<file path="src/rtl/rat_intc_pkg.sv">
// rat_intc_pkg: shared constants, FSM state type and priority helper for rat_intc.
package rat_intc_pkg;
  localparam int ID_W = 3;
  localparam logic [7:0] PID_MASK_DEF = 8'h30;
  localparam logic [7:0] PID_PEND_DEF = 8'h31;
  localparam logic [7:0] PID_ID_DEF   = 8'h32;
  localparam logic [7:0] PID_ACK_DEF  = 8'h33;
  typedef enum logic [1:0] {ST_IDLE, ST_ASSERT, ST_HOLDOFF} state_t;
  // Scanning downward lets the lowest set bit overwrite, giving source 0 top priority.
  function automatic logic [ID_W-1:0] lowest_idx(input logic [7:0] v);
    lowest_idx = '0;
    for (int i = 7; i >= 0; i--) if (v[i]) lowest_idx = ID_W'(i);
  endfunction
endpackage

</file>
<file path="src/rtl/rat_intc_edge.sv">
// rat_intc_edge: per-source rising-edge detector; define RAT_INTC_SYNC_EN to add a
// 2-flop synchronizer in front of it.
module rat_intc_edge (
  input  logic CLK,
  input  logic RST_N,
  input  logic i_irq,
  output logic o_rise
);
  logic w_in, r_d, r_q;
`ifdef RAT_INTC_SYNC_EN
  logic [1:0] r_sync;
  always_ff @(posedge CLK or negedge RST_N)
    if (!RST_N) r_sync <= '0;
    else r_sync <= {r_sync[0], i_irq};
  assign w_in = r_sync[1];
`else
  assign w_in = i_irq;
`endif
  always_ff @(posedge CLK or negedge RST_N)
    if (!RST_N) begin
      r_d <= 1'b0;
      r_q <= 1'b0;
    end else begin
      r_d <= w_in;
      r_q <= r_d;
    end
  assign o_rise = r_d & ~r_q;
endmodule

</file>
<file path="src/rtl/rat_intc.sv">
// rat_intc: priority interrupt controller driving the RAT MCU INTR line from up to
// eight edge-latched sources; define RAT_INTC_SYNC_EN to synchronize IRQ_IN.
module rat_intc
  import rat_intc_pkg::*;
#(
  parameter int         N_SRC    = 4,
  parameter logic [7:0] PID_MASK = PID_MASK_DEF,
  parameter logic [7:0] PID_PEND = PID_PEND_DEF,
  parameter logic [7:0] PID_ID   = PID_ID_DEF,
  parameter logic [7:0] PID_ACK  = PID_ACK_DEF
) (
  input  logic             CLK,
  input  logic             RST_N,
  input  logic [N_SRC-1:0] IRQ_IN,
  input  logic [7:0]       PORT_ID,
  input  logic [7:0]       OUT_PORT,
  input  logic             IO_STRB,
  output logic [7:0]       DOUT,
  output logic             INTR
);
  state_t r_state, w_next;
  logic [N_SRC-1:0] r_pend, r_mask, w_rise, w_clr;
  logic [ID_W-1:0] r_cur_id;
  logic [7:0] w_act;
  logic w_ack, w_unused;
  for (genvar i = 0; i < N_SRC; i++) begin : g_src
    rat_intc_edge u_edge (.CLK(CLK), .RST_N(RST_N), .i_irq(IRQ_IN[i]), .o_rise(w_rise[i]));
  end
  assign w_act = 8'(r_pend & r_mask);
  assign w_ack = r_state == ST_ASSERT && IO_STRB && PORT_ID == PID_ACK &&
                 OUT_PORT[ID_W-1:0] == r_cur_id;
  assign w_clr = N_SRC'(w_ack) << r_cur_id;
  // A new edge on the source being acknowledged re-sets PEND, so it is serviced again.
  always_ff @(posedge CLK or negedge RST_N)
    if (!RST_N) begin
      r_state  <= ST_IDLE;
      r_pend   <= '0;
      r_mask   <= '0;
      r_cur_id <= '0;
    end else begin
      r_state <= w_next;
      r_pend  <= (r_pend & ~w_clr) | w_rise;
      if (IO_STRB && PORT_ID == PID_MASK) r_mask <= OUT_PORT[N_SRC-1:0];
      if (r_state == ST_IDLE && |w_act) r_cur_id <= lowest_idx(w_act);
    end
  always_comb begin
    w_next = r_state;
    case (r_state)
      ST_IDLE:   w_next = |w_act ? ST_ASSERT : ST_IDLE;
      ST_ASSERT: w_next = w_ack ? ST_HOLDOFF : ST_ASSERT;
      default:   w_next = ST_IDLE;
    endcase
  end
  assign INTR = r_state == ST_ASSERT;
  assign DOUT = PORT_ID == PID_MASK ? 8'(r_mask) :
                PORT_ID == PID_PEND ? 8'(r_pend) :
                PORT_ID == PID_ID   ? 8'(r_cur_id) : 8'h00;
  assign w_unused = ^OUT_PORT;
endmodule

</file>
<file path="config.mk">
export PLATFORM = ihp-sg13g2
export DESIGN_NAME = rat_intc
export DESIGN_NICKNAME = d
export VERILOG_FILES = /design/src/rtl/rat_intc_pkg.sv /design/src/rtl/rat_intc_edge.sv /design/src/rtl/rat_intc.sv
export SDC_FILE = /design/constraint.sdc
export NUM_CORES = 1
export LEC_CHECK = 0
export BUFFER_PORTS_ARGS = -buffer_cell sg13g2_buf_2
export CAP_MARGIN = 25
export CORE_AREA = 22 22 85 88
export CTS_CLUSTER_DIAMETER = 120
export DETAILED_ROUTE_END_ITERATION = 8
export DIE_AREA = 0 0 107 110
export PLACE_DENSITY = 0.73
export SLEW_MARGIN = 20
export SYNTH_ARGS = -nofsm -noshare
export SYNTH_HDL_FRONTEND = slang
export SYNTH_HIERARCHICAL = 1
export SYNTH_SLANG_ARGS = --single-unit
</file>
<file path="constraint.sdc">
create_clock -name CLK -period 0.9 [get_ports CLK]
set_input_delay 0.18 -clock CLK [delete_from_list [all_inputs] [get_ports CLK]]
set_output_delay 0.18 -clock CLK [all_outputs]
set_load 0.02 [all_outputs]
</file>
<file path="ihp-sg13g2_excerpts/config.mk">
# Some lines of ihp-sg13g2/config.mk
# The design's config.mk overrides what is set with ?=.
export DONT_USE_CELLS += \
sg13g2_lgcp_1 \
sg13g2_sighold \
sg13g2_slgcp_1 \
sg13g2_dfrbp_2
export IO_PLACER_V ?= Metal2
export IO_PLACER_H ?= Metal3
export CORE_MARGIN ?= 17.5
export PLACE_DENSITY ?= 0.65
export MIN_ROUTING_LAYER    ?= Metal2
export MAX_ROUTING_LAYER    ?= Metal5
</file>
<file path="ihp-sg13g2_excerpts/tech.lef">
# Some lines of ihp-sg13g2/lef/sg13g2_tech.lef
LAYER Metal1
  TYPE ROUTING ;
  DIRECTION HORIZONTAL ;
  PITCH 0.42 ;
  WIDTH 0.16 ;
END Metal1
LAYER Metal2
  TYPE ROUTING ;
  DIRECTION VERTICAL ;
  PITCH 0.48 ;
  WIDTH 0.20 ;
END Metal2
LAYER Metal3
  TYPE ROUTING ;
  DIRECTION HORIZONTAL ;
  PITCH 0.42 ;
  WIDTH 0.20 ;
END Metal3
LAYER Metal4
  TYPE ROUTING ;
  DIRECTION VERTICAL ;
  PITCH 0.48 ;
  WIDTH 0.20 ;
END Metal4
LAYER Metal5
  TYPE ROUTING ;
  DIRECTION HORIZONTAL ;
  PITCH 0.42 ;
  WIDTH 0.20 ;
END Metal5
# Some lines of ihp-sg13g2/lef/sg13g2_stdcell.lef
SITE CoreSite
  CLASS CORE ;
  SIZE 0.48 BY 3.78 ;
END CoreSite
</file>
<file path="ihp-sg13g2_excerpts/setRC.tcl">
# Some lines of ihp-sg13g2/setRC.tcl
# Resistance in kohm and capacitance in pF, per um of wire. Final timing uses extracted values instead.
set_layer_rc -layer Metal2 -resistance 2.53519E-03 -capacitance 1.69121E-04
set_layer_rc -layer Metal3 -resistance 1.54329E-03 -capacitance 1.82832E-04
set_layer_rc -layer Metal4 -resistance 6.31424E-04 -capacitance 1.66454E-04
set_layer_rc -layer Metal5 -resistance 6.84051E-04 -capacitance 8.57431E-05
set_wire_rc -signal -resistance 2.07259E-03 -capacitance 1.73072E-04
set_wire_rc -clock -resistance 2.48603E-03 -capacitance 1.44812E-04
</file>
<file path="ihp-sg13g2_excerpts/cells.lib">
/* Excerpt of the cell library that the flow read, with its values unchanged. It holds, for a
   selection of cell families, the type with the most instances after synthesis of run 1. Some cells
   of the worst setup path after layout of run 1 are included. Delay tables are given for some arcs
   of that path, cut to the rows and columns near its slews and loads. Where several tables fit an
   arc's edges, the slowest sets its delay; tables that set no delay on this path are left out. The
   other tables are samples, cut to their first index points. Everything else is left out. */
/* ihp-sg13g2/lib/sg13g2_stdcell_typ_1p20V_25C.lib */
library (sg13g2_stdcell_typ_1p20V_25C) {
  delay_model : table_lookup;
  capacitive_load_unit (1,pf);
  leakage_power_unit : "1pW";
  time_unit : "1ns";
  voltage_unit : "1V";
  input_threshold_pct_fall : 50;
  input_threshold_pct_rise : 50;
  nom_temperature : 25;
  nom_voltage : 1.2;
  output_threshold_pct_fall : 50;
  output_threshold_pct_rise : 50;
  slew_lower_threshold_pct_fall : 20;
  slew_lower_threshold_pct_rise : 20;
  slew_upper_threshold_pct_fall : 80;
  slew_upper_threshold_pct_rise : 80;
  operating_conditions (sg13g2_stdcell_typ_1p20V_25C) {
    process : 1;
    temperature : 25;
    voltage : 1.2;
  }
  lu_table_template (TIMING_DELAY_7x7ds1) {
    variable_1 : input_net_transition;
    variable_2 : total_output_net_capacitance;
  }
  power_lut_template (passive_POWER_7x1ds1) {
    variable_1 : input_transition_time;
  }
  cell (sg13g2_a21o_1) {
    area : 12.7008;
    pin (X) {
      direction : "output";
      function : "((A1*A2)+B1)";
      timing () {
        related_pin : "A1";
        timing_sense : positive_unate;
        timing_type : combinational;
        when : "!B1";
        cell_fall (TIMING_DELAY_7x7ds1) {
          index_1 ("0.0186, 0.0966");
          index_2 ("0.001, 0.0234, 0.039");
          values ( \
            "0.0920313, 0.15567, 0.191379", \
            "0.121914, 0.18623, 0.222115" \
          );
        }
      }
    }
    pin (A1) {
      direction : "input";
      capacitance : 0.00271758;
      rise_capacitance : 0.00270998;
      fall_capacitance : 0.00272519;
    }
    pin (A2) {
      direction : "input";
      capacitance : 0.00280734;
      rise_capacitance : 0.00285139;
      fall_capacitance : 0.00276328;
    }
    pin (B1) {
      direction : "input";
      capacitance : 0.00263163;
      rise_capacitance : 0.00269596;
      fall_capacitance : 0.00256731;
    }
  }
  cell (sg13g2_a22oi_1) {
    area : 10.8486;
    cell_leakage_power : 138.865;
    pin (Y) {
      direction : "output";
      function : "!((A1*A2)+(B1*B2))";
    }
    pin (A1) {
      direction : "input";
      capacitance : 0.00310361;
      rise_capacitance : 0.00308057;
      fall_capacitance : 0.00312665;
    }
    pin (A2) {
      direction : "input";
      capacitance : 0.00309569;
      rise_capacitance : 0.00314706;
      fall_capacitance : 0.00304433;
    }
    pin (B1) {
      direction : "input";
      capacitance : 0.00303787;
      rise_capacitance : 0.00317505;
      fall_capacitance : 0.0029007;
    }
    pin (B2) {
      direction : "input";
      capacitance : 0.00301539;
      rise_capacitance : 0.00307879;
      fall_capacitance : 0.002952;
    }
  }
  cell (sg13g2_buf_2) {
    area : 9.072;
    pin (X) {
      direction : "output";
      function : "A";
      timing () {
        related_pin : "A";
        timing_sense : positive_unate;
        timing_type : combinational;
        cell_rise (TIMING_DELAY_7x7ds1) {
          index_1 ("0.0186, 0.0966");
          index_2 ("0.001, 0.0468");
          values ( \
            "0.0560683, 0.126202", \
            "0.0935084, 0.164723" \
          );
        }
      }
    }
    pin (A) {
      direction : "input";
      capacitance : 0.00261926;
      rise_capacitance : 0.002663;
      fall_capacitance : 0.00257552;
    }
  }
  cell (sg13g2_dfrbpq_1) {
    area : 48.9888;
    cell_leakage_power : 510.516;
    pin (Q) {
      direction : "output";
      function : "IQ";
    }
    pin (CLK) {
      direction : "input";
      capacitance : 0.00276968;
      rise_capacitance : 0.00296935;
      fall_capacitance : 0.00253673;
      internal_power () {
        rise_power (passive_POWER_7x1ds1) {
          index_1 ("0.0186, 0.0966, 0.174");
          values ( \
            "0.0110468, 0.0106605, 0.0106869" \
          );
        }
      }
    }
    pin (D) {
      direction : "input";
      capacitance : 0.00141962;
      rise_capacitance : 0.00140953;
      fall_capacitance : 0.00142972;
    }
    pin (RESET_B) {
      direction : "input";
      capacitance : 0.00508666;
      rise_capacitance : 0.00509659;
      fall_capacitance : 0.00507838;
    }
    ff (IQ,IQN) {
      clear : "RESET_B'";
      clocked_on : "CLK";
      next_state : "D";
    }
  }
  cell (sg13g2_dfrbpq_2) {
    area : 50.8032;
    pin (Q) {
      direction : "output";
      function : "IQ";
      timing () {
        related_pin : "CLK";
        timing_sense : non_unate;
        timing_type : rising_edge;
        cell_rise (TIMING_DELAY_7x7ds1) {
          index_1 ("0.0186, 0.0966, 0.174");
          index_2 ("0.001, 0.0468, 0.078");
          values ( \
            "0.167479, 0.239245, 0.282804", \
            "0.205028, 0.276785, 0.320311", \
            "0.230715, 0.302456, 0.345941" \
          );
        }
      }
    }
    pin (CLK) {
      direction : "input";
      capacitance : 0.00277906;
      rise_capacitance : 0.00297907;
      fall_capacitance : 0.00254571;
    }
    pin (D) {
      direction : "input";
      capacitance : 0.00142328;
      rise_capacitance : 0.00141333;
      fall_capacitance : 0.00143324;
    }
    pin (RESET_B) {
      direction : "input";
      capacitance : 0.00513072;
      rise_capacitance : 0.00514108;
      fall_capacitance : 0.00512209;
    }
    ff (IQ,IQN) {
      clear : "RESET_B'";
      clocked_on : "CLK";
      next_state : "D";
    }
  }
  cell (sg13g2_inv_1) {
    area : 5.4432;
    cell_leakage_power : 63.0032;
    pin (Y) {
      direction : "output";
      function : "!(A)";
    }
    pin (A) {
      direction : "input";
      capacitance : 0.00286745;
      rise_capacitance : 0.0029192;
      fall_capacitance : 0.00281571;
    }
  }
  cell (sg13g2_mux2_1) {
    area : 18.144;
    cell_leakage_power : 246.339;
    pin (X) {
      direction : "output";
      function : "(!S*A0)+(S*A1)";
    }
    pin (A0) {
      direction : "input";
      capacitance : 0.00278055;
      rise_capacitance : 0.00282301;
      fall_capacitance : 0.00273808;
    }
    pin (A1) {
      direction : "input";
      capacitance : 0.00288461;
      rise_capacitance : 0.0029269;
      fall_capacitance : 0.00284232;
    }
    pin (S) {
      direction : "input";
      capacitance : 0.00505031;
      rise_capacitance : 0.00509659;
      fall_capacitance : 0.00500403;
    }
  }
  cell (sg13g2_nand4_1) {
    area : 10.8864;
    pin (Y) {
      direction : "output";
      function : "!(A*B*C*D)";
      timing () {
        related_pin : "D";
        timing_sense : negative_unate;
        timing_type : combinational;
        cell_fall (TIMING_DELAY_7x7ds1) {
          index_1 ("0.0186, 0.0966");
          index_2 ("0.001, 0.0234");
          values ( \
            "0.0829563, 0.26089", \
            "0.108794, 0.289985" \
          );
        }
      }
    }
    pin (A) {
      direction : "input";
      capacitance : 0.00287103;
      rise_capacitance : 0.00290247;
      fall_capacitance : 0.00283958;
    }
    pin (B) {
      direction : "input";
      capacitance : 0.00301034;
      rise_capacitance : 0.00310698;
      fall_capacitance : 0.00291369;
    }
    pin (C) {
      direction : "input";
      capacitance : 0.00302907;
      rise_capacitance : 0.00313842;
      fall_capacitance : 0.00291972;
    }
    pin (D) {
      direction : "input";
      capacitance : 0.00299934;
      rise_capacitance : 0.00312127;
      fall_capacitance : 0.00287742;
    }
  }
  cell (sg13g2_nor2_1) {
    area : 7.2576;
    cell_leakage_power : 82.9235;
    pin (Y) {
      direction : "output";
      function : "!(A+B)";
    }
    pin (A) {
      direction : "input";
      capacitance : 0.00304068;
      rise_capacitance : 0.00301218;
      fall_capacitance : 0.00306918;
    }
    pin (B) {
      direction : "input";
      capacitance : 0.00291906;
      rise_capacitance : 0.00299277;
      fall_capacitance : 0.00284534;
    }
  }
  cell (sg13g2_or4_1) {
    area : 14.5152;
    pin (X) {
      direction : "output";
      function : "(A+B+C+D)";
      timing () {
        related_pin : "D";
        timing_sense : positive_unate;
        timing_type : combinational;
        cell_fall (TIMING_DELAY_7x7ds1) {
          index_1 ("0.0186, 0.0966, 0.174");
          index_2 ("0.001, 0.0234, 0.039");
          values ( \
            "0.140717, 0.227439, 0.269335", \
            "0.166576, 0.253652, 0.295168", \
            "0.190548, 0.278023, 0.319844" \
          );
        }
      }
    }
    pin (A) {
      direction : "input";
      capacitance : 0.00258785;
      rise_capacitance : 0.00260102;
      fall_capacitance : 0.00257468;
    }
    pin (B) {
      direction : "input";
      capacitance : 0.00249715;
      rise_capacitance : 0.00253225;
      fall_capacitance : 0.00246206;
    }
    pin (C) {
      direction : "input";
      capacitance : 0.00246439;
      rise_capacitance : 0.00251537;
      fall_capacitance : 0.00241342;
    }
    pin (D) {
      direction : "input";
      capacitance : 0.00238229;
      rise_capacitance : 0.00248657;
      fall_capacitance : 0.00227801;
    }
  }
  cell (sg13g2_xnor2_1) {
    area : 14.5152;
    pin (Y) {
      direction : "output";
      function : "!(A^B)";
      timing () {
        related_pin : "B";
        timing_sense : positive_unate;
        timing_type : combinational;
        when : "A";
        cell_rise (TIMING_DELAY_7x7ds1) {
          index_1 ("0.0186, 0.0966");
          index_2 ("0.001, 0.0234");
          values ( \
            "0.0680719, 0.134896", \
            "0.100331, 0.168662" \
          );
        }
      }
    }
    pin (A) {
      direction : "input";
      capacitance : 0.00562179;
      rise_capacitance : 0.00565498;
      fall_capacitance : 0.0055886;
    }
    pin (B) {
      direction : "input";
      capacitance : 0.00508831;
      rise_capacitance : 0.00510961;
      fall_capacitance : 0.00506701;
    }
  }
}
</file>
# Yosys cells after proc, flatten, opt, wreduce, memory -nomap -nowiden

Index checks and enable logic that the tools add are counted.

Input port bits: 23
Word-level logic and storage cells: 52
Output and inout port bits: 9
Bits in registers: 21

Shift operators: 1
Equality and inequality tests: 6
Reductions and logical operators: 7
Mux-type cells: 14
Bitwise logic cells: 12

Operator list:

| kind                 | count |
|---|---|
| $eq A8 B6 Y1 const B | 4 |
| $mux W3              | 9 |
| $and A4 B4 Y4        | 2 |
| $mux W4              | 2 |
| $reduce_or A8 Y1     | 1 |
| $logic_and A1 B1 Y1  | 5 |
| $and A1 B1 Y1        | 4 |
| $not A1 Y1           | 4 |
| $not A4 Y4           | 1 |
| $or A4 B4 Y4         | 1 |
| $pmux W2 S2          | 1 |
| $shl A1 B3 Y4        | 1 |
| $eq A3 B3 Y1         | 1 |
| $eq A2 B1 Y1 const B | 1 |
| $logic_not A2 Y1     | 1 |
| $mux W2              | 1 |
| $mux W1              | 1 |

# Depth between registers and ports, before layout

Gate-level depths: netlist of run 1.

Depth after elaboration: 8
Mapped depth: 5
Depth with buffers taken out: 4

# Modules after synthesis

The synthesis of run 1 kept the hierarchy.

By module, submodules not included:

| module        | area an instance (µm²) | times used | cells each | seq. area each (µm²) |
|---|---|---|---|---|
| rat_intc      | 1249.9                 | 1          | 76         | 587.9 |
| rat_intc_edge | 110.7                  | 4          | 3          | 98.0 |

# Worst setup path after synthesis of run 1

No wires, ideal clock.

Path type: register to register
Start: register r_state[0]
End: register r_pend[1]
Arrival time: 872 ps
Path buffers: 0
Path slack: -91 ps
Required time: 781 ps
Cell stages (with the launch flop): 5
Library setup time: 119 ps
Period minus slack after synthesis: 991 ps
Cell sequence: dfrbpq_1 -> nor2b_2 -> nand4_1 -> or4_1 -> a21o_1

Cells in the longest elaborated chain, start to end: 8

Ends and longest elaborated chain:

| element                          | RTL line       | source |
|---|---|---|
| from (decl)                      | rat_intc.sv:21 | `state_t r_state, w_next;` |
| from (signal assigned)           | rat_intc.sv:41 | `r_state <= w_next;` |
| $eq A2 B1 Y1                     | --             |  |
| via INTR                         | rat_intc.sv:19 | `output logic INTR` |
| $logic_and A1 B1 Y1 (3 in a row) | rat_intc.sv:30 | `assign w_ack = r_state == ST_ASSERT && IO_STRB && PORT_ID == PID_ACK &&` |
| $shl A1 B3 Y4                    | rat_intc.sv:32 | `assign w_clr = N_SRC'(w_ack) << r_cur_id;` |
| $not A4 Y4                       | rat_intc.sv:42 | `r_pend <= (r_pend & ~w_clr) \| w_rise;` |
| $and A4 B4 Y4                    | rat_intc.sv:42 |  |
| $or A4 B4 Y4                     | rat_intc.sv:42 |  |
| to (signal assigned)             | rat_intc.sv:42 |  |
| to (decl)                        | rat_intc.sv:22 | `logic [N_SRC-1:0] r_pend, r_mask, w_rise, w_clr;` |

The timed path passes the listed nets, and every way through them passes these cells.
A chain may end at the register's enable or synchronous reset.

# Final worst setup path of run 1

Start: register r_cur_id[0]
End: register r_pend[1]

Cells in the longest elaborated chain, start to end: 6

Ends and longest elaborated chain:

| element                | RTL line       | source |
|---|---|---|
| from (decl)            | rat_intc.sv:23 | `logic [ID_W-1:0] r_cur_id;` |
| from (signal assigned) | rat_intc.sv:44 | `if (r_state == ST_IDLE && \|w_act) r_cur_id <= lowest_idx(w_act);` |
| $eq A3 B3 Y1           | rat_intc.sv:31 | `OUT_PORT[ID_W-1:0] == r_cur_id;` |
| $logic_and A1 B1 Y1    | rat_intc.sv:30 |  |
| $shl A1 B3 Y4 *        | rat_intc.sv:32 |  |
| $not A4 Y4 *           | rat_intc.sv:42 |  |
| $and A4 B4 Y4 *        | rat_intc.sv:42 |  |
| $or A4 B4 Y4 *         | rat_intc.sv:42 |  |

Every way passes the cells marked *; elsewhere a longest branch is shown, timed or not.

# The excerpt's cells in the synthesized netlist of run 1

Instances and area:

| cell type                     | count | total area (µm²) |
|---|---|---|
| dfrbpq_1                      | 20    | 979.8 |
| nor2_1                        | 7     | 50.8 |
| inv_1                         | 7     | 38.1 |
| mux2_1                        | 5     | 90.7 |
| a22oi_1                       | 5     | 54.2 |
| or4_1                         | 4     | 58.1 |
| a21o_1                        | 3     | 38.1 |
| xnor2_1                       | 2     | 29.0 |
| nand4_1                       | 2     | 21.8 |
| types not in the excerpt (14) | 33    | 332.0 |
| total                         | 88    | 1692.6 |

# Cell delays on the worst setup path of the routed design of run 1

Extracted parasitics: loads include the wires, and delays are computed at the effective capacitance, not at the whole load.

Path type: register to register
Clock arrival at the launching flip-flop: 0.1893 ns

Arcs:

| cell type | arc      | edge in and out | input wire delay (ns) | input slew (ns) | fanout | load (pF) | cell delay (ns) |
|---|---|---|---|---|---|---|---|
| dfrbpq_2  | CLK -> Q | rise -> rise    | 0.0000                | 0.0588          | 2      | 0.0146    | 0.2081 |
| buf_2     | A -> X   | rise -> rise    | 0.0001                | 0.0429          | 1      | 0.0069    | 0.0768 |
| xnor2_1   | B -> Y   | rise -> rise    | 0.0001                | 0.0267          | 1      | 0.0062    | 0.0871 |
| nand4_1   | D -> Y   | rise -> fall    | 0.0001                | 0.0796          | 1      | 0.0059    | 0.1426 |
| buf_2     | A -> X   | fall -> fall    | 0.0001                | 0.1036          | 5      | 0.0202    | 0.1257 |
| or4_1     | D -> X   | fall -> fall    | 0.0002                | 0.0445          | 1      | 0.0058    | 0.1678 |
| a21o_1    | A1 -> X  | fall -> fall    | 0.0000                | 0.0493          | 1      | 0.0024    | 0.1076 |

Arrival time: 1.1056 ns
Required time: 0.9836 ns
Path slack: -0.1220 ns

==> results of run 1 <==
[per-layer routing]
layer	vias to the layer above	wire length, um	track usage
Metal1	416	-	-
Metal2	339	1680	0.103
Metal3	15	1550	0.0672
Metal4	0	34	0
Metal5	-	0	0
[kinds of logic after synthesis]
group,Yosys count,share of synthesized area
other,1,0.00429
XOR/XNOR,2,0.0172
AND/OR/NAND/NOR,32,0.188
AO/OA/AOI/OAI,14,0.0867
flip-flops,20,0.579
buffers and inverters,12,0.0482
multiplexers,7,0.0772
[critical path: stages, from the launching register on]
cell and delay [ns]:
dfrbpq_2 0.21, buf_2 0.08, xnor2_1 0.09, nand4_1 0.14, buf_2 0.13, or4_1 0.17, a21o_1 0.11
[power breakdown]
part | internal, mW | switching, mW
Clock | 0.148 | 0.187
Sequential | 1.19 | 0.0125
Combinational | 0.0865 | 0.0675
[cell usage after synthesis]
cell type / count
buf_4: 1
o21ai_1: 2
buf_1: 4
mux2_2: 2
xnor2_1: 2
a21oi_1: 4
nand3_1: 2
mux2_1: 5
nand2_1: 3
dfrbpq_1: 20
tielo: 1
nand4_1: 2
inv_1: 7
nor2b_2: 5
nor2b_1: 1
nor3_1: 2
a21o_1: 3
a22oi_1: 5
nor4_1: 1
or4_1: 4
and2_1: 4
or2_1: 1
nor2_1: 7
[repair_timing]
action                                  4_1_cts  5_1_grt
gates resized for setup                       8        6
endpoints found under the setup margin        7       11
hold buffers                                  0        0
setup buffers                                 4        3
pin swaps                                    13        4
[cells in the final DEF (no fill, tap or decap), types with 3 or more instances in the layout]
master	instances
a21o_1	3
a21oi_1	4
a22oi_1	5
and2_1	4
buf_1	15
buf_2	32
buf_8	5
dfrbpq_1	18
inv_1	7
mux2_1	5
nand2_1	3
nor2_1	5
nor2b_2	5
or4_1	4
tielo	4
[sequential cells by signal, indices dropped and copies added, names as in the netlist]
name,flops
g_src.u_edge/r_q,4
r_cur_id,2
r_pend,4
r_mask,4
r_state,2
g_src.u_edge/r_d,4
[through the flow]
step	std cells	util	hold WS [ns]	setup WS (ns)	TNS [ns]
5_1_grt	139	0.554	0.0348	-0.179	-1.37
2_1_floorplan	91	-	0.192	-0.0715	-0.254
3_5_place_dp	125	0.500	0.201	-0.137	-1.35
6_report	139	0.554	0.0674	-0.122	-0.789
4_1_cts	137	0.539	0.0618	-0.120	-0.461
3_3_place_gp	125	0.500	0.197	-0.116	-1.03
[layout make-up]
cell class	count	area, um2	area share
sequential	20	983	0.439
multi-input combinational	55	657	0.293
timing repair buffer	45	464	0.207
clock buffer	8	67.1	0.0300
inverter	7	38.1	0.0170
tie	4	29.0	0.0130
[path summary, 6_finish.rpt]
check                                         start             endpoint  slack [ns]  cells past startpoint
max in group asynchronous                     RST_N            r_mask[1]        0.50                      2
worst min register to register  g_src[0].u_edge/r_d  g_src[0].u_edge/r_q        0.21                      0
worst max register to register          r_cur_id[0]            r_pend[1]       -0.12                      6
worst min-delay path                      IRQ_IN[2]  g_src[2].u_edge/r_d        0.07                      1
worst max-delay path                    r_cur_id[0]            r_pend[1]       -0.12                      6
min in group asynchronous                     RST_N  g_src[2].u_edge/r_d        0.20                      1
==> metrics.md, run 1 <==
| Metric | Value |
|---|---|
| Fin area | between 2000 and 2500 um2 |
| Core ar. | just over 4000 um2 |
| Worst skew pair latency | 0.19 ns |
| Detail Placement HPWL | about 2600 um |
| Number of nets with antenna violations after routing | 0 |
| Total grt overflow | 0 |
| Outcome | finished, violations left |
| Layout area overhead | 32.3% |
| Placed cell areas | between 2000 and 2500 um2 |
| Final setup fails | 9 |
| Critical Path Sink Type | flop |
| Global-route wire length before repair | 5130 um |
| Num rows | 17 |
| Port bufs | 23 |
| Tcrit/Tclk final | 1.14 |
| Tap cells | 0 |
| CP Launch Type | flop |
| Leading area contributor after synthesis | dfrbpq_1 |
| Power Dens Cells | between 700 and 800 nW/um2 |
| Wire per inst | 23.5 um |
| Initial antenna violation count | 0 |
| DR vias | 770 |
| Final wirelength | around 3300 um |
| Die area | about 12000 um2 |
| Worst EP required | between 0.9 and 1 ns |
| Post-synthesis sequential area ratio | 0.579 |
| Fin crit period | between 1 and 1.5 ns |
| Clock Tree Buf Depth | 2 |
| Clk root buf | buf_2 |
| Syn_area_per_cell | 19.2 um2 |
| RSZ-0062 raised after global routing | true |
| Lkg Pwr | 126 nW |
| Count of cell types in the netlist | 23 |
| Die width | 107 um |
| Area of the mapped netlist | 1690 um2 |
| Die height | 110 um |
| Mapped Cells | a little under 90 |
| CTS H-tree lvls | 2 |
| Clock sink count | 20 |
| Final Max Slew Viols | 0 |
| Residual DRC | 0 |
| Total power | between 1.5 and 2 mW |
| CTS Buf Count | 5 |
| Post-synth top area share | 0.579 |
| Worst hold path class | primary input to flop |
| Crit path arrival time | 1.11 ns |
| Via-per-instance ratio | between 5 and 6 |
| Fmax | ~1000 MHz |
| Vias in the first global route | 806 |
| Fillers | 228 |
| Top post-synthesis cells by area | dfrbpq_1, mux2_1, nor2b_2 |
| Failing checks | setup timing |
| Largest net degree at the start of global routing | 9 |
| Final Skew | ~0.0039 ns |
| Share of cells above drive strength 1 | 0.374 |
| Gr usage total | 0.0416 |
| Ant. Diodes | 0 |
| Ys Warns | 7 |
| CTS clk-pin slew, worst paths | roughly 0.06 ns |
| Worst-margin pin slew | roughly 0.16 ns |
| Crit-path max FO | 5 |
| Boundary Pins | 32 |
| VDD IR max | 3.88 mV |
| Starting DRT DRC Count | 53 |
| CTS tree | built |
| 1st-pass router iterations | 4 |
| Crit path kind | flop to flop |
| # Max-Cap Violations | 0 |
| Fin. Hold Viols | 0 |
| #FFs+latches synth | 20 |
| Max-fanout violation count | 0 |
| Slew Limit Headroom | 0.937 |
| Layout Nets | ~160 |
| Setup WS post-layout | -0.122 ns |
| Initial Utilization | 0.419 |
| Final Wtd Congestion | about 0.53 |
No activity file was read; power rests on OpenSTA's default activity.
==> inputs of run 2 (changes only) <==
==> constraint.sdc (replaced) <==
create_clock -name CLK -period 0.9 [get_ports CLK]
set_input_delay 0.09 -clock CLK [delete_from_list [all_inputs] [get_ports CLK]]
set_output_delay 0.09 -clock CLK [all_outputs]
set_load 0.02 [all_outputs]
==> metrics.md, run 2 (synthesis gave the netlist of run 1 again) <==
| Metric | Value |
|---|---|
| CP Launch Type | flop |
| TNS Setup | -0.279 ns (+0.510 ns) |
| Fmax | 1030 MHz (+5.5%) |
| Hold path endpoint | r_mask[3] |
| Most frequent cells in the layout | buf_2, dfrbpq_1, buf_1 |
| Crit-path max FO | 5 (unchanged) |
| Layout Nets | 162 (+0.62%) |
| Die area | 11800 um2 (unchanged) |
| Ant. Diodes | 0 (unchanged) |
| Share of cells above drive strength 1 | 0.343 (-0.0312) |
| Metal4 wire len | 5 um (-85%) |
| Total grt overflow | 0 (unchanged) |
| Layout area overhead | 31.3% |
| Tap cells | 0 (unchanged) |
| Wire per inst | 24.2 um (+3.1%) |
| Metal2 wire length | 1960 um (+17%) |
| Final Skew | 0.00413 ns (+0.000177 ns) |
| Largest net degree at the start of global routing | 9 (unchanged) |
| Core ar. | 4040 um2 (unchanged) |
| Number of nets with antenna violations after routing | 0 (unchanged) |
| Worst reg2reg path startpoint | r_cur_id[1] |
| Max-fanout violation count | 0 (unchanged) |
| Hold_sp | OUT_PORT[3] |
| Outcome | finished, violations left |
| Crit path kind | flop to flop |
| Starting DRT DRC Count | 49 (-7.5%) |
| Failing checks | setup timing |
| R2r endpoint | r_pend[2] |
| Final Util | 0.550 (-0.00404) |
| Initial antenna violation count | 0 (unchanged) |
| CTS tree | built |
| Residual DRC | 0 (unchanged) |
| Fin crit period | 0.968 ns (-0.0535 ns) |
| Total power | 1.69 mW (about the same) |
| RSZ-0062 raised after global routing | true |
| Metal3 wire length | 1430 um (-8.0%) |
| Vias in the first global route | 757 (-6.1%) |
| Boundary Pins | 32 (unchanged) |
| Die width | 107 um (unchanged) |
| Final Wtd Congestion | 0.507 (-4.4%) |
| Tcrit/Tclk final | 1.08 (-0.0595) |
| # Max-Cap Violations | 0 (unchanged) |
| Hold path cells | 2 (+1) |
| Setup WS post-layout | -0.0684 ns (+0.0535 ns) |
| Worst-margin pin slew | 0.136 ns (-0.0217 ns) |
| Slew Limit Headroom | 0.946 (+0.00865) |
| CTS Buf Count | 5 (unchanged) |
| Most common cell after layout, fill and taps aside | buf_2 |
| Clk root buf | buf_2 |
| 1st-pass router iterations | 4 (unchanged) |
| Final Max Slew Viols | 0 (unchanged) |
| Power Dens Cells | 762 nW/um2 (+0.78%) |
| Detail Placement HPWL | 2610 um (-0.47%) |
| Initial Utilization | 0.419 (unchanged) |
| DR vias | 764 (-0.78%) |
| Gr usage total | 0.0415 (-0.0000899) |
| Cells on worst reg2reg path | 5 (-1) |
| CTS clk-pin slew, worst paths | 0.06 ns (about the same) |
| Critical Path Sink Type | flop |
| VDD IR max | 14.1 mV (+260%) |
| CTS H-tree lvls | 2 (unchanged) |
| Num rows | 17 (unchanged) |
| Worst skew pair latency | 0.19 ns (about the same) |
| Clock sink count | 20 (unchanged) |
| Worst EP required | 0.98 ns (about the same) |
| Crit path arrival time | 1.05 ns (-0.06 ns) |
| R2r setup slk | -0.07 ns (+0.05 ns) |
| Clock Tree Buf Depth | 2 (unchanged) |
| Lkg Pwr | 129 nW (+2.4%) |
| Port bufs | 23 (unchanged) |
| Final wirelength | 3390 um (+3.8%) |
| Via-per-instance ratio | 5.46 (-1.5%) |
| Fin. Hold Viols | 0 (unchanged) |
| Worst hold path class | primary input to flop |
| Final setup fails | 6 (-3) |
| Global-route wire length before repair | 5030 um (-1.8%) |
| Die height | 110 um (unchanged) |
| Post-Place Worst Slack | -0.0520 ns (+0.0855 ns) |
==> run 2: cell types whose count changed in the layout (fill, tap and decap cells not counted) <==
cell / delta
dlygate4sd3_1: +4
buf_8: -3
dfrbpq_1: -2
dfrbpq_2: +2
nor2_1: +2
nor2_2: -2
nor3_1: +1
nor3_2: -1
==> run 2: worst max-delay path by stage <==
stage           startpoint   endpoint  slack (ns)  cells past startpoint
2_1_floorplan   r_state[0]  r_pend[2]       -0.07                      4
3_3_place_gp   r_cur_id[1]  r_pend[2]       -0.05                      5
3_5_place_dp   r_cur_id[1]  r_pend[3]       -0.05                      5
4_1_cts        r_cur_id[0]  r_pend[3]       -0.04                      5
5_1_grt        r_cur_id[1]  r_pend[2]       -0.11                      5
6_report       r_cur_id[1]  r_pend[2]       -0.07                      5
==> run 2: repair_timing <==
action | CTS | global route
hold buffers | 4 | 0
gates cloned | 0 | 0
pin swaps | 10 | 5
setup buffers | 3 | 1
setup endpoints to repair | 7 | 9
endpoints found under the hold margin | 4 | 0
gates resized for setup | 4 | 4
==> run 2: area by class of cell <==
type	count	area, um2
multi-input cells	55	642
fillers	217	1820
flip-flops and latches	20	987
inverters	7	38.1
repair buffers	46	459
clock buffers	8	67.1
tie cells	4	29.0
==> run 2: through the flow <==
stage          std cells  instance area (um2)  hold WS, ns
4_1_cts              139                 2180       0.0977
2_1_floorplan         91                 1720        0.122
3_5_place_dp         124                 2000        0.182
3_3_place_gp         124                 2000        0.181
5_1_grt              140                 2220       0.0924
6_report             140                 2220        0.102
==> run 2: metal layers <==
layer / vias to the layer above / part of all wire / GRT usage
Metal1: 415 / - / -
Metal2: 345 / 0.58 / 0.111
Metal3: 4 / 0.42 / 0.0605
Metal4: 0 / 0.0015 / 0
Metal5: - / 0 / 0
==> run 2: critical path: stages (launching register included) <==
cell,delay (ns)
dfrbpq_2,0.22
xnor2_1,0.10
nand4_1,0.14
buf_2,0.13
or4_1,0.17
a21o_1,0.11
==> run 2: where the power goes <==
group | total [mW] | switching, mW | internal [mW]
clock | 0.334 | 0.186 | 0.148
combinational | 0.152 | 0.0672 | 0.0852
sequential | 1.21 | 0.0153 | 1.19
==> inputs of run 3 (changes only) <==
PLACE_DENSITY = 0.7   (was 0.73)
clock period = 1.05 ns   (was 0.9 ns; I/O delays follow)
==> metrics.md, run 3 (synthesis gave the netlist of run 1 again) <==
| Metric | Value |
|---|---|
| Comb power frac | 0.081 (-0.009) |
| Worst-margin pin slew | 0.223 ns (+0.0875 ns) |
| Final wirelength | 3100 um (-8.8%) |
| Largest net degree at the start of global routing | 9 (unchanged) |
| CTS tree | built |
| Worst skew pair latency | 0.19 ns (about the same) |
| Post-Place Worst Slack | 0.0390 ns (+0.0910 ns) |
| Die width | 107 um (unchanged) |
| Cells on worst reg2reg path | 5 (unchanged) |
| Ant. Diodes | 0 (unchanged) |
| Lkg Pwr | 134 nW (+4.2%) |
| Worst EP required | 0.94 ns (-0.04 ns) |
| Worst reg2reg path startpoint | r_cur_id[0] |
| Initial Utilization | 0.419 (unchanged) |
| TNS Setup | 0 ns (+0.279 ns) |
| RSZ-0062 raised after global routing | false |
| VDD IR max | 5.87 mV (-58%) |
| Gr usage total | 0.0383 (-0.00323) |
| Worst setup path startpoint | r_cur_id[1] |
| Fillers | 226 (+4.1%) |
| Total grt overflow | 0 (unchanged) |
| Final Wtd Congestion | 0.494 (-2.4%) |
| Most common cell after layout, fill and taps aside | buf_2 |
| Hold path cells | 2 (unchanged) |
| Max incr delay on CP | 0.20 ns (-0.02 ns) |
| Hold_sp | OUT_PORT[3] |
| Crit path cell chain | buf_2 -> mux2_1 -> a22oi_1 -> nor2_2 -> buf_2 |
| CP Launch Type | flop |
| Port bufs | 23 (unchanged) |
| Clock Tree Buf Depth | 2 (unchanged) |
| Residual DRC | 0 (unchanged) |
| Clock sink count | 20 (unchanged) |
| Num rows | 17 (unchanged) |
| Metal2 wire length | 1570 um (-20%) |
| Boundary Pins | 32 (unchanged) |
| Crit-path max FO | 4 (-1) |
| Slew Limit Headroom | 0.911 (-0.0349) |
| Power share of the clock group | 0.180 (-0.017) |
| Pint | 1.18 mW (-18%) |
| Fmax | approximately 1000 MHz |
| Area of the multi-input gates | 628 um2 (-2.3%) |
| Metal3 wire length | 1450 um (+1.8%) |
| Outcome | completed |
| Worst hold path class | primary input to flop |
| Max-fanout violation count | 0 (unchanged) |
| Tap cells | 0 (unchanged) |
| Most frequent cells in the layout | buf_2, dfrbpq_1, inv_1, buf_1, nor2_1 |
| Fin. Hold Viols | 0 (unchanged) |
| Final Skew | 0.00326 ns (-0.000866 ns) |
| Tcrit/Tclk final | 0.920 |
| Power Dens Cells | 667 nW/um2 (-13%) |
| Detail Placement HPWL | 2460 um (-5.6%) |
| CTS H-tree lvls | 2 (unchanged) |
| Die area | 11800 um2 (unchanged) |
| Sequential power share | 0.739 (+0.026) |
| Core ar. | 4040 um2 (unchanged) |
| Wire per inst | 24.0 um (-1.0%) |
| Net Sw Power | 0.219 mW (-18%) |
| Final setup fails | 0 (-6) |
| Metal4 wire len | 73 um (+1400%) |
| Sequential cell area | 980 um2 (-0.74%) |
| Layout area overhead | 23.6% |
| Clk root buf | buf_2 |
| Starting DRT DRC Count | 89 (+82%) |
| Global-route wire length before repair | 4710 um (-6.4%) |
| Via-per-instance ratio | 5.68 (+4.1%) |
| Fin crit period | a little under 1 ns |
| Initial antenna violation count | 0 (unchanged) |
| Die height | 110 um (unchanged) |
| # Max-Cap Violations | 0 (unchanged) |
| Final Max Slew Viols | 0 (unchanged) |
| Number of nets with antenna violations after routing | 0 (unchanged) |
| CTS Buf Count | 5 (unchanged) |
| Critical Path Sink Type | output port |
| Share of cells above drive strength 1 | 0.310 (-0.0328) |
| Worst path most repeated cell | buf_2 |
| DR vias | 733 (-4.1%) |
| Total power | 1.39 mW (-18%) |
| Vias in the first global route | 746 (-1.5%) |
| Crit path arrival time | 0.86 ns (-0.19 ns) |
| Switching share of power | 0.157 (-0.00131) |
| Layout Nets | 154 (-4.9%) |
| Critical path's slowest cell | dfrbpq_1 |
| Crit path kind | flop to output port |
| 1st-pass router iterations | 4 (unchanged) |
| CTS clk-pin slew, worst paths | 0.06 ns (about the same) |
| Setup WS post-layout | 0.0844 ns (+0.153 ns) |
[run 3: repair_timing]
item                                    in CTS  in global routing
gates resized for setup                      0                  3
hold endpoints to repair                     4                  0
endpoints found under the setup margin       0                  7
setup buffers                                0                  2
hold buffers                                 4                  0
[run 3: cell type report]
type / instances / share of cell area
clock buffer: 5 / 0.0217
multi-input combinational: 55 / 0.300
timing repair buffer: 38 / 0.178
sequential: 20 / 0.468
inverter: 7 / 0.0182
tie: 4 / 0.0139
[run 3: final timing paths]
kind	endpoint	slack (ns)
max	DOUT[1]	0.08
min	r_mask[3]	0.11
max reg2reg	r_pend[3]	0.09
min reg2reg	g_src[3].u_edge/r_q	0.21
max in group asynchronous	r_cur_id[0]	0.64
min in group asynchronous	g_src[1].u_edge/r_d	0.12
[run 3: power by group through the flow]
stage / clock [mW] / sequential, mW / combinational (mW)
after global routing: 0.285 / 1.03 / 0.121
after CTS: 0.257 / 1.03 / 0.109
after global placement: 0 / 1.05 / 0.0963
after detailed placement: 0 / 1.05 / 0.0994
after floorplan: 0 / 1.05 / 0.0522
final: 0.251 / 1.03 / 0.113
[run 3: stage by stage]
stage,cells,utilization,instance area [um2],hold slack (ns)
after global placement,118,0.481,1950,0.196
final,129,0.518,2090,0.112
after detailed placement,118,0.481,1950,0.197
after CTS,127,0.509,2060,0.112
after floorplan,91,-,1710,0.137
after global routing,129,0.518,2090,0.0890
[run 3: worst max-delay path: cells and delay by family, from the launching register on]
kind,cells,cell delay (ns)
AND/OR/NAND/NOR,1,0.05
flip-flops,1,0.20
multiplexers,1,0.12
AO/OA/AOI/OAI,1,0.11
buffers and inverters,2,0.20
[run 3: metal layers]
metal / vias to the layer above / track usage / share of wire
Metal4: 0 / 0 / 0.024
Metal5: - / 0 / 0
Metal1: 395 / - / -
Metal3: 15 / 0.0602 / 0.47
Metal2: 323 / 0.0968 / 0.51
